===== src/rtl/button_event_decoder_pkg.sv =====
// button_event_pkg: state encoding and counter sizing shared by the button event decoder
package button_event_pkg;
  typedef enum logic [2:0] {IDLE, PRESSED, LONG_HELD, WAIT_SECOND, SECOND_HELD} btn_state_t;
  function automatic int cnt_width(input int a, input int b, input int c);
    int m;
    m = a > b ? a : b;
    m = m > c ? m : c;
    return $clog2(m) + 1;
  endfunction
endpackage


===== src/rtl/button_event_decoder_rise_detect.sv =====
// rise_detect: press-edge detector with previous level reset to 1
// Ports: clk, rst_n (sync, active-low), clean (debounced level), rise (clean & ~prev)
// Resetting prev to 1 makes a button already held at reset invisible until it is released.
module rise_detect (
  input  logic clk,
  input  logic rst_n,
  input  logic clean,
  output logic rise
);
  logic prev_q;
  always_ff @(posedge clk) prev_q <= !rst_n ? 1'b1 : clean;
  assign rise = clean & ~prev_q;
endmodule


===== src/rtl/button_event_decoder.sv =====
// button_event_decoder: turns a debounced button level into press/short/long/repeat events
// Ports: clk; rst_n (sync, active-low); clean (1 = pressed); enable (0 = idle, no events);
//        press_pulse, short_pulse, long_pulse, repeat_pulse (one-cycle, registered);
//        held (level, PRESSED or LONG_HELD); dbl_pulse (double click)
// Macro BTN_DOUBLE_CLICK_EN adds dbl_pulse and defers short_pulse until the re-press window closes.
module button_event_decoder
  import button_event_pkg::*;
#(
  parameter int LONG_CYCLES   = 50_000_000,
  parameter int REPEAT_CYCLES = 10_000_000,
  parameter int DBL_WINDOW    = 15_000_000
) (
  input  logic clk,
  input  logic rst_n,
  input  logic clean,
  input  logic enable,
  output logic press_pulse,
  output logic short_pulse,
  output logic long_pulse,
  output logic repeat_pulse,
`ifdef BTN_DOUBLE_CLICK_EN
  output logic dbl_pulse,
`endif
  output logic held
);
  localparam int CW = cnt_width(LONG_CYCLES, REPEAT_CYCLES, DBL_WINDOW);
  localparam logic [CW-1:0] LONG_MAX = CW'(LONG_CYCLES - 1);
  localparam logic [CW-1:0] REP_MAX = CW'(REPEAT_CYCLES - 1);
`ifdef BTN_DOUBLE_CLICK_EN
  localparam logic [CW-1:0] DBL_MAX = CW'(DBL_WINDOW - 1);
  logic dbl_q, dbl_d;
`endif
  btn_state_t state_q, state_d;
  logic [CW-1:0] count_q, count_d;
  logic rise;
  logic press_q, press_d, short_q, short_d, long_q, long_d, rep_q, rep_d, held_q, held_d;
  rise_detect u_rise (
    .clk  (clk),
    .rst_n(rst_n),
    .clean(clean),
    .rise (rise)
  );
  always_ff @(posedge clk) begin
    if (!rst_n) begin
      state_q <= IDLE;
      count_q <= '0;
      press_q <= 1'b0;
      short_q <= 1'b0;
      long_q  <= 1'b0;
      rep_q   <= 1'b0;
      held_q  <= 1'b0;
`ifdef BTN_DOUBLE_CLICK_EN
      dbl_q   <= 1'b0;
`endif
    end else begin
      state_q <= state_d;
      count_q <= count_d;
      press_q <= press_d;
      short_q <= short_d;
      long_q  <= long_d;
      rep_q   <= rep_d;
      held_q  <= held_d;
`ifdef BTN_DOUBLE_CLICK_EN
      dbl_q   <= dbl_d;
`endif
    end
  end
  // count is cleared on every transition and whenever a state does not time anything
  always_comb begin
    state_d = state_q;
    count_d = '0;
    if (!enable) state_d = IDLE;
    else begin
      case (state_q)
        IDLE: state_d = rise ? PRESSED : IDLE;
`ifdef BTN_DOUBLE_CLICK_EN
        PRESSED: begin
          state_d = !clean ? WAIT_SECOND : count_q == LONG_MAX ? LONG_HELD : PRESSED;
          count_d = clean && count_q != LONG_MAX ? count_q + 1'b1 : '0;
        end
        WAIT_SECOND: begin
          state_d = rise ? SECOND_HELD : count_q == DBL_MAX ? IDLE : WAIT_SECOND;
          count_d = !rise && count_q != DBL_MAX ? count_q + 1'b1 : '0;
        end
        SECOND_HELD: state_d = clean ? SECOND_HELD : IDLE;
`else
        PRESSED: begin
          state_d = !clean ? IDLE : count_q == LONG_MAX ? LONG_HELD : PRESSED;
          count_d = clean && count_q != LONG_MAX ? count_q + 1'b1 : '0;
        end
`endif
        LONG_HELD: begin
          state_d = clean ? LONG_HELD : IDLE;
          count_d = clean && count_q != REP_MAX ? count_q + 1'b1 : '0;
        end
        default: state_d = IDLE;
      endcase
    end
  end
  always_comb begin
    long_d = enable && state_q == PRESSED && clean && count_q == LONG_MAX;
    rep_d  = enable && state_q == LONG_HELD && clean && count_q == REP_MAX;
    held_d = state_d == PRESSED || state_d == LONG_HELD;
`ifdef BTN_DOUBLE_CLICK_EN
    dbl_d   = enable && state_q == WAIT_SECOND && rise;
    press_d = enable && rise && (state_q == IDLE || state_q == WAIT_SECOND);
    short_d = enable && state_q == WAIT_SECOND && !rise && count_q == DBL_MAX;
`else
    press_d = enable && rise && state_q == IDLE;
    short_d = enable && state_q == PRESSED && !clean;
`endif
  end
  assign press_pulse  = press_q;
  assign short_pulse  = short_q;
  assign long_pulse   = long_q;
  assign repeat_pulse = rep_q;
  assign held         = held_q;
`ifdef BTN_DOUBLE_CLICK_EN
  assign dbl_pulse    = dbl_q;
`endif
endmodule

===== config.mk =====
export PLATFORM = ihp-sg13g2
export DESIGN_NAME = button_event_decoder
export DESIGN_NICKNAME = d
export VERILOG_FILES = /design/src/rtl/button_event_decoder_pkg.sv /design/src/rtl/button_event_decoder_rise_detect.sv /design/src/rtl/button_event_decoder.sv
export SDC_FILE = /design/constraint.sdc
export NUM_CORES = 1
export LEC_CHECK = 0
export BUFFER_PORTS_ARGS = -buffer_cell sg13g2_buf_2
export CAP_MARGIN = 20
export CORE_MARGIN = 18
export CORE_UTILIZATION = 37
export CTS_BUF_LIST = sg13g2_buf_4
export CTS_CLUSTER_SIZE = 6
export DETAILED_ROUTE_END_ITERATION = 16
export GPL_TIMING_DRIVEN = 0
export SYNTH_ARGS = -nofsm -noshare
export SYNTH_HDL_FRONTEND = slang
export SYNTH_HIERARCHICAL = 1
export SYNTH_SLANG_ARGS = --single-unit

===== constraint.sdc =====
create_clock -name clk -period 1.6 [get_ports clk]
set_input_delay 0.16 -clock clk [delete_from_list [all_inputs] [get_ports clk]]
set_output_delay 0.16 -clock clk [all_outputs]
set_load 0.01 [all_outputs]

==> run metrics, run 1 <==
r2r startpoint=count_q[0]; Synth Cell Area=3084 sq um; Setup violations, final=0; Max Fclk=0.7052 GHz; drt total wl=4284 microns; Clock Path Buffers=2; CP arrival=between 1.5 and 2 ns; Inserted Diodes=0; vias per cell=5.321; core area=just under 8000 sq um; main combinational cell family by area after synthesis=simple AND/OR/NAND/NOR gates; Overall Global Routing Usage=0.04117; Fin. Hold Viols=0; worst hold path type=in2reg; XOR/XNOR share of the synthesized area=0.1224; crit path launch type=flop; max-fanout violation count=0; routed vias=1261; CTS H-tree depth=3; mux share of post-synthesis cell area=0; VDD IR-drop max=between 2000 and 3000 uV; simple-gate share of the synthesized area=0.2865; total area of sequential cells=approximately 1700 sq um; Rel. slew slack=0.8514; post-layout power=roughly 0.0016 W; placed cells=218; Post-Place Setup Slack=-0.1847 ns; Ys Warns=4; Final ANT Viol Nets=0; minimum period implied by the final worst setup slack=1.418 ns; register area share after synthesis=0.5559; total CTS buffers=9; average cell area after synthesis=17.63 sq um; RSZ-0062 raised after global routing=no; Worst setup EP type=flop; PnR worst setup slack=0.1819 ns; RD Place Congestion=roughly 0.44; synth unique cells=25; leak pwr=273.8 nW; final cell count without fillers=roughly 240; CP Max Fanout=8; Pre-antenna DRT Iters=4; max-slew violation count=0; port buffer count=8; vias in the first global route=1261; Compound-Gate Fraction of Synth Area=0.01765; Layout Utilization=0.4587; clock-pin slew on the worst setup and hold paths=about 0.040 ns; Seq cells post-synth=35; Die Height=around 130 microns; Req. time, crit path=1.71 ns; Worst Setup SP=count_q[0]; fraction of layout cells with a size suffix above 1=0.09705; hold depth=2; Final period util=0.8863; pwr dens=between 400 and 500 nW/um^2; status=complete, no violations; Setup TNS=0 ns; root buf cell=buf_4; WL/cell=approximately 18 microns; die footprint=16210 sq um; beginning of the worst hold path=clean; initial antenna violation count=0; Well Taps=0; nets@finish=~240; critical path class=reg2reg; area of the multi-input gates=1326 sq um; most frequent cells in the layout=dfrbpq_1 (35), tiehi (35), nor2_1 (34); Synth Instances=175; Worst-Skew Late Latency=between 0.2 and 0.25 ns; Filler Cells Inserted=approximately 490; Congestion Overflow GR=0; # IOs=9; Core Rows=23; Die W=127.3 microns; DRC violations left=0; HPWL after DPL=3116 microns; initial DRC count=73; R2R depth=8; Clock Sinks=35; Clock Skew=0.004355 ns; Syn-to-layout area delta=17.29%; Starting Density=0.3911; MaxCap Viol Count=0; global-route wire length before repair=7063 microns; transition time of the tightest slew-check pin=roughly 0.37 ns; TritonCTS clock tree=built; largest net degree at the start of global routing=9
[path summary, 6_finish.rpt]
path	slack [ns]	end
max	0.18	count_q[23]
min	0.07	short_pulse
max reg2reg	0.18	count_q[23]
min reg2reg	0.32	count_q[0]
[cell families after synthesis]
| logic type | Yosys count |
|---|---|
| simple gates | 101 |
| flops | 35 |
| xor+xnor | 26 |
| buf+inv | 6 |
| compound gates | 5 |
| other cells | 2 |
[registers in the layout, indices dropped and copies added, names as in the netlist]
| register | count |
|---|---|
| count_q | 27 |
| state_q | 2 |
| held | 1 |
| long_pulse | 1 |
| press_pulse | 1 |
| repeat_pulse | 1 |
| short_pulse | 1 |
| u_rise/prev_q | 1 |
[worst max-delay path, stage by stage (launching register included)]
cell and delay [ns]:
dfrbpq_1 0.23, nand3_1 0.08, buf_1 0.14, nor2_2 0.13, nand4_1 0.18, a221oi_1 0.20, buf_2 0.15, buf_2 0.14
nor2_1 0.06
[cell usage after synthesis]
cell | instances | area [sq um]
dfrbpq_1 | 35 | 1715
nor2_1 | 34 | 246.8
xor2_1 | 20 | 290.3
nand2_1 | 15 | 108.9
nand3_1 | 14 | 127.0
nand4_1 | 10 | 108.9
nand2b_1 | 7 | 63.50
nor4_1 | 6 | 65.32
xnor2_1 | 6 | 87.09
or2_1 | 5 | 45.36
nor3_1 | 4 | 36.29
inv_1 | 3 | 16.33
buf_1 | 2 | 14.52
o21ai_1 | 2 | 18.14
tiehi | 2 | 14.52
a21o_1 | 1 | 12.70
a21oi_1 | 1 | 9.072
a221oi_1 | 1 | 14.52
and2_1 | 1 | 9.072
and3_1 | 1 | 12.70
and4_1 | 1 | 14.52
buf_2 | 1 | 9.072
nor2_2 | 1 | 10.89
nor2b_2 | 1 | 12.70
nor4_2 | 1 | 21.77
[per-layer routing]
| metal | vias to the layer above | routed length [microns] | global-route usage |
|---|---|---|---|
| Metal5 | - | 6 | 0 |
| Metal4 | 2 | 115 | 0.0008855 |
| Metal3 | 23 | 1815 | 0.06261 |
| Metal2 | 532 | 2348 | 0.1066 |
| Metal1 | 704 | - | - |
[timing repair]
item                       4_1_cts  5_1_grt
resized for setup                0        2
pin swaps                        1        2
setup buffers                    1        4
setup endpoints to repair        8       20
hold buffers                     0        0
[final cells by class]
| class | count | area share |
|---|---|---|
| Sequential cell | 35 | 0.4739 |
| Clock inverter | 5 | 0.007523 |
| Buffer | 3 | 0.006520 |
| Timing Repair Buffer | 15 | 0.03460 |
| Tie cell | 35 | 0.07021 |
| Clock buffer | 9 | 0.03611 |
| Inverter | 3 | 0.004514 |
| Multi-Input combinational cell | 132 | 0.3666 |
[through the flow]
stage | area, sq um | hold slack [ns]
detailed placement | 3411 | 0.3066
global route | 3618 | 0.05283
CTS | 3576 | 0.06435
global placement | 3397 | 0.3059
floorplan | 3324 | 0.2187
finish | 3618 | 0.07443
[power by group]
part / internal (W) / total [W] / switching, W
combinational: 0.00000531 / 0.0000190 / 0.0000137
clock: 0.000215 / 0.000421 / 0.000206
sequential: 0.00118 / 0.00118 / 0.000000706
Power figures use the tool's default switching activity.
==> run 2, diff against run 1 <==
--- a/config.mk
+++ b/config.mk
@@ -15,5 +15,4 @@
 export GPL_TIMING_DRIVEN = 0
 export SYNTH_ARGS = -nofsm -noshare
 export SYNTH_HDL_FRONTEND = slang
-export SYNTH_HIERARCHICAL = 1
 export SYNTH_SLANG_ARGS = --single-unit
==> run 2 against run 1 <==
  * Via count shrank 0.63%
  * Clock skew is essentially flat
  * Sequential share of layout area shrank 0.19 points
  * Fmax shrank 2.5%
  * Worst setup slack lost 0.036 ns
  * Critical endpoint is now count_q[10]
  * Combinational power shrank 9%
  * Critical path type unchanged
  * Critical path depth is the same
==> run metrics, run 2 <==
die footprint=16290 sq um (+0.50%); MaxCap Viol Count=0 (unchanged); Well Taps=0 (unchanged); global-route wire length before repair=7387 microns (+4.6%); drt total wl=4464 microns (+4.2%); post-placement cell area=3447 sq um (+1.1%); vias per cell=5.332 (+0.21%); Synth top cells by count=dfrbpq_1 (35), nor2_1 (30), xor2_1 (13); Worst setup EP type=flop; Inserted Diodes=0 (unchanged); root buf cell=buf_4; Setup TNS=0 ns (unchanged); minimum period implied by the final worst setup slack=1.454 ns (+0.03575 ns); Worst-Skew Late Latency=0.23 ns (about the same); HPWL after DPL=3283 microns (+5.4%); Yosys top cell by area=dfrbpq_1; Clock Path Buffers=2 (unchanged); Die W=127.6 microns (+0.25%); Fin. Hold Viols=0 (unchanged); Synth Cell Area=3106 sq um (+0.71%); Layout Utilization=0.4390 (-0.01967); initial DRC count=56 (-23%); biggest regs=count_q: 27 flops, state_q: 2 flops; Ys Warns=1 (-3); WL/cell=19.00 microns (+5.1%); transition time of the tightest slew-check pin=0.3023 ns (-0.07033 ns); core area=8274 sq um (+4.9%); RSZ-0062 raised after global routing=no; count leader, synth=dfrbpq_1; synth unique cells=26 (+4.0%); Filler Cells Inserted=518 (+6.1%); CP Max Fanout=8 (unchanged); Rel. slew slack=0.8794 (+0.02805); Congestion Overflow GR=0 (unchanged); Die Height=127.6 microns (+0.25%); max-fanout violation count=0 (unchanged); Starting Density=0.3754 (-0.01564); most frequent cells in the layout=dfrbpq_1 (35), tiehi (35), nor2_1 (30); nets@finish=236 (-0.84%); Final ANT Viol Nets=0 (unchanged); Synth Flop Type=dfrbpq_1; TritonCTS clock tree=built; VDD IR-drop max=2193 uV (-21%); RD Place Congestion=0.4355 (unchanged); Clock Skew=0.004142 ns (-0.0002122 ns); Largest Register=count_q; largest net degree at the start of global routing=9 (unchanged); leak pwr=297.0 nW (+8.5%); max-slew violation count=0 (unchanged); max reg flops=27 (unchanged); fraction of layout cells with a size suffix above 1=0.09787 (+0.0008259); port buffer count=8 (unchanged); clock-pin slew on the worst setup and hold paths=0.04 ns (about the same); worst hold path type=in2reg; routed vias=1253 (-0.63%); initial antenna violation count=0 (unchanged); pwr dens=445.9 nW/um^2 (-0.60%); cts hold-fix bufs=0 (unchanged); Final period util=0.9086 (+0.02235); Pre-antenna DRT Iters=4 (unchanged); crit path launch type=flop; vias in the first global route=1272 (+0.87%); Hold WS=0.08774 ns (+0.01331 ns); Yosys top cell area share=0.5520 (-0.003890); Overall Global Routing Usage=0.04319 (+0.002020); CTS H-tree depth=3 (unchanged); Synth Instances=173 (-1.1%); status=complete, no violations; Max Fclk=0.6878 GHz (-2.5%); Seq cells post-synth=35 (unchanged); # IOs=9 (unchanged); critical path class=reg2reg; Setup violations, final=0 (unchanged); Syn-to-layout area delta=16.94%; Req. time, crit path=1.71 ns (about the same); design area=3632 sq um (+0.40%); total CTS buffers=9 (unchanged); CP arrival=1.56 ns (+0.03 ns); DRC violations left=0 (unchanged); top area cells in the synthesized netlist=dfrbpq_1 (55%), nor2_1 (7.0%), xor2_1 (6.1%), xnor2_1 (5.6%), nand2_1 (2.8%); Core Rows=24 (+4.3%); register area share after synthesis=0.5520 (-0.003890); average cell area after synthesis=17.96 sq um (+1.9%); Clock Sinks=35 (unchanged)
## run 2: cell types whose count changed after synthesis, moves of 4 or more
cell / delta
xor2_1: -7
nand3_1: -6
xnor2_1: +6
nor2b_1: +5
or2_1: -5
and2_1: +4
and4_1: +4
nor2_1: -4
## run 2: critical path, stage by stage, from the launching register on
cell and delay [ns]:
dfrbpq_1 0.23, and4_2 0.25, and2_1 0.17, nand4_1 0.13, buf_2 0.11, a22oi_1 0.14, buf_8 0.12, buf_2 0.13
nor2_1 0.06
## run 2: cell families after synthesis
kind of cell,after synthesis,share of synthesized area
AND/OR/NAND/NOR,95,0.2775
flip-flops,35,0.5520
buffers and inverters,9,0.02512
AO/OA/AOI/OAI,8,0.02627
XOR/XNOR,25,0.1168
other,1,0.002336
## run 2: layer usage
metal	up-vias	share of wire	wire, microns	global-route usage
Metal1	700	-	-	-
Metal2	535	0.55	2440	0.1068
Metal3	18	0.44	1948	0.07025
Metal4	0	0.017	76	0
Metal5	-	0	0	0
## run 2: cell type report
class | instances | area, sq um | share of cell area
Sequential cell | 35 | 1715 | 0.4720
Clock buffer | 9 | 130.6 | 0.03596
Clock inverter | 5 | 27.22 | 0.007493
Inverter | 3 | 16.33 | 0.004496
Timing Repair Buffer | 14 | 121.6 | 0.03347
Tie cell | 35 | 254.0 | 0.06993
Buffer | 6 | 61.69 | 0.01698
Multi-Input combinational cell | 128 | 1306 | 0.3596
## run 2: power by group
part | internal [W] | total, W | switching, W
sequential | 0.00118 | 0.00118 | 0.000000909
combinational | 0.00000423 | 0.0000173 | 0.0000131
clock | 0.000215 | 0.000419 | 0.000204
total | 0.00140 | 0.00162 | 0.000218
## run 2: final timing paths
| kind | depth (start not counted) | startpoint | endpoint | slack (ns) |
|---|---|---|---|---|
| worst max register to register | 8 | count_q[0] | count_q[10] | 0.15 |
| worst min-delay path | 3 | enable | short_pulse | 0.09 |
| worst min register to register | 1 | u_rise.prev_q | press_pulse | 0.27 |
| worst max-delay path | 8 | count_q[0] | count_q[10] | 0.15 |
## run 2: per-stage QoR
step	cells	power, W	setup slack [ns]
5_1_grt	235	0.001672	0.02359
3_5_place_dp	218	0.001214	-0.2340
4_1_cts	234	0.001635	0.03429
3_3_place_gp	215	0.001213	-0.02229
2_1_floorplan	207	0.001209	0.3583
6_report	235	0.001620	0.1462
## run 2: what timing repair did
| action | in CTS | in global routing |
|---|---|---|
| pin swaps | 2 | 2 |
| endpoints found under the setup margin | 10 | 16 |
| setup buffers | 2 | 1 |
| gates resized for setup | 0 | 2 |
==> run 3, diff against run 2 <==
--- a/config.mk
+++ b/config.mk
@@ -8,11 +8,12 @@
 export BUFFER_PORTS_ARGS = -buffer_cell sg13g2_buf_2
 export CAP_MARGIN = 20
 export CORE_MARGIN = 18
-export CORE_UTILIZATION = 37
+export CORE_UTILIZATION = 61
 export CTS_BUF_LIST = sg13g2_buf_4
 export CTS_CLUSTER_SIZE = 6
 export DETAILED_ROUTE_END_ITERATION = 16
 export GPL_TIMING_DRIVEN = 0
+export PLACE_DENSITY = 0.83
 export SYNTH_ARGS = -nofsm -noshare
 export SYNTH_HDL_FRONTEND = slang
 export SYNTH_SLANG_ARGS = --single-unit
==> constraint.sdc (replaced) <==
create_clock -name clk -period 1.6 [get_ports clk]
set_input_delay 0.16 -clock clk [delete_from_list [all_inputs] [get_ports clk]]
set_output_delay 0.16 -clock clk [all_outputs]
set_load 0.05 [all_outputs]
==> run 3 against run 2 <==
  * Final cell count is 0.43% higher
  * Count of clock-buffer cells in the layout stayed put
  * Critical endpoint is now count_q[12]
  * Hold slack better by 0.015 ns
  * First-iteration DRC count is 29% higher
==> run metrics, run 3 (synthesis gave the netlist of run 2 again) <==
core area=4834 sq um (-42%); cell class contributing the biggest share of worst-path delay=simple AND/OR/NAND/NOR gates; RD Place Congestion=0.4355 (unchanged); Req. time, crit path=1.70 ns (about the same); r2r startpoint=count_q[0]; critical path depth=8 (unchanged); biggest regs=count_q: 27 flops, state_q: 2 flops; pwr dens=444.2 nW/um^2 (-0.39%); Pre-antenna DRT Iters=4 (unchanged); Die W=107.4 microns (-16%); Rel. slew slack=0.8784 (-0.001043); routed vias=1295 (+3.4%); TritonCTS clock tree=built; Worst setup EP type=flop; drt total wl=4439 microns (-0.56%); nets@finish=237 (+0.42%); Final period util=0.9319 (+0.02325); Worst Setup SP=count_q[0]; PnR worst setup slack=0.1090 ns (-0.03719 ns); Worst path max stage delay=0.25 ns (about the same); max-fanout violation count=0 (unchanged); Sw Pwr=0.0002147 W (-1.4%); # IOs=9 (unchanged); max-slew violation count=0 (unchanged); WL/cell=18.81 microns (-0.98%); vias in the first global route=1248 (-1.9%); Switching Fraction=0.1328 (-0.001688); root buf cell=buf_4; Syn-to-layout area delta=17.17%; Inserted Diodes=0 (unchanged); VDD IR-drop max=4101 uV (+87%); clock-pin slew on the worst setup and hold paths=0.04 ns (about the same); vias per cell=5.487 (+2.9%); Reg power frac=0.732 (about the same); Setup violations, final=0 (unchanged); Worst-Skew Late Latency=0.22 ns (about the same); beginning of the worst hold path=enable; port buffer count=8 (unchanged); RSZ-0062 raised after global routing=no; critical path's slowest cell=and4_2; cell-internal power=0.001402 W (about the same); MaxCap Viol Count=0 (unchanged); post-layout power=0.001617 W (-0.19%); critical path class=reg2reg; Core Rows=18 (-25%); transition time of the tightest slew-check pin=0.3049 ns (+0.002616 ns); critical path's most frequent cell=buf_2; Fin. Hold Viols=0 (unchanged); Final ANT Viol Nets=0 (unchanged); worst hold path type=in2reg; largest net degree at the start of global routing=9 (unchanged); DRC violations left=0 (unchanged); initial antenna violation count=0 (unchanged); HPWL after DPL=3432 microns (+4.5%); fraction of layout cells with a size suffix above 1=0.09746 (-0.0004147); Metal4 wire length=266 microns (+250%); final cell count without fillers=236 (+0.43%); CP arrival=1.59 ns (+0.03 ns); R2R depth=8 (unchanged); most frequent cells in the layout=dfrbpq_1 (35), tiehi (35), nor2_1 (30); hold depth=3 (unchanged); Congestion Overflow GR=0 (unchanged); die footprint=11530 sq um (-29%); Clk pwr share=0.256 (-0.003); leak pwr=90.25 nW (-70%); initial DRC count=72 (+29%); global-route wire length before repair=7423 microns (+0.49%); Die Height=107.4 microns (-16%); Clock Sinks=35 (unchanged); Metal2 WL=2459 microns (+0.78%); total CTS buffers=9 (unchanged); Starting Density=0.6426 (+0.2672); CTS H-tree depth=3 (unchanged); Well Taps=0 (unchanged); max reg flops=27 (unchanged); CP Max Fanout=8 (unchanged); minimum period implied by the final worst setup slack=1.491 ns (+0.03719 ns); Overall Global Routing Usage=0.06063 (+0.01744); Clock Skew=0.006259 ns (+0.002117 ns); status=complete, no violations; Setup TNS=0 ns (unchanged); Clock Path Buffers=2 (unchanged); crit path cell chain=and4_2 -> and2_1 -> nand4_1 -> a22oi_1 -> buf_2 -> buf_8 -> buf_2 -> nor2_1; Largest Register=count_q; Comb pwr share=0.012 (about the same); placed cells=218 (unchanged); WP buf/inv=3 (unchanged); Post-Place Setup Slack=-0.1895 ns (+0.04453 ns); routed wl Metal3=1714 microns (-12%); Max Fclk=0.6707 GHz (-2.5%); crit path launch type=flop
[run 3: area by class of cell]
type                    instances  area [sq um]
plain buffers                   6         61.69
clock buffers                   9         130.6
clock inverters                 5         27.22
fillers                       209          1194
inverters                       3         16.33
multi-input cells             128          1306
flip-flops and latches         35          1715
tie cells                      35         254.0
repair buffers                 15         128.8
[run 3: metal layers]
layer   track usage  share of wire
Metal5            0              0
Metal4     0.001704          0.060
Metal2       0.1712           0.55
Metal3      0.08112           0.39
[run 3: worst register-to-register path, stage delays in order (launching register included)]
cell	delay (ns)
dfrbpq_1	0.23
and4_2	0.25
and2_1	0.18
nand4_1	0.21
a22oi_1	0.14
buf_2	0.13
buf_8	0.08
buf_2	0.12
nor2_1	0.06
[run 3: power by group through the flow]
stage / sequential [W] / combinational, W / clock [W]
floorplan: 0.00120 / 0.0000116 / 0
global placement: 0.00120 / 0.0000171 / 0
detailed placement: 0.00120 / 0.0000178 / 0
CTS: 0.00118 / 0.0000179 / 0.000426
global route: 0.00118 / 0.0000223 / 0.000465
finish: 0.00118 / 0.0000198 / 0.000413
[run 3: path summary, 6_finish.rpt]
kind,endpoint,slack (ns)
worst max-delay path,count_q[12],0.11
worst max register to register,count_q[12],0.11
worst min register to register,press_pulse,0.28
worst min-delay path,short_pulse,0.10
[run 3: stage by stage]
step	area (sq um)	hold slack, ns	utilization
3_5_place_dp	3447	0.2654	0.7132
3_3_place_gp	3426	0.2586	0.7087
5_1_grt	3640	0.08710	0.7530
4_1_cts	3629	0.09298	0.7508
2_1_floorplan	3353	0.2457	-
6_report	3640	0.1027	0.7530
[run 3: timing repair]
item / 4_1_cts / 5_1_grt
cloned: 0 / 0
hold endpoints to repair: 0 / 0
pin swaps: 2 / 0
setup buffers: 3 / 1
resized for setup: 0 / 2
setup endpoints to repair: 8 / 16
hold buffers: 0 / 0
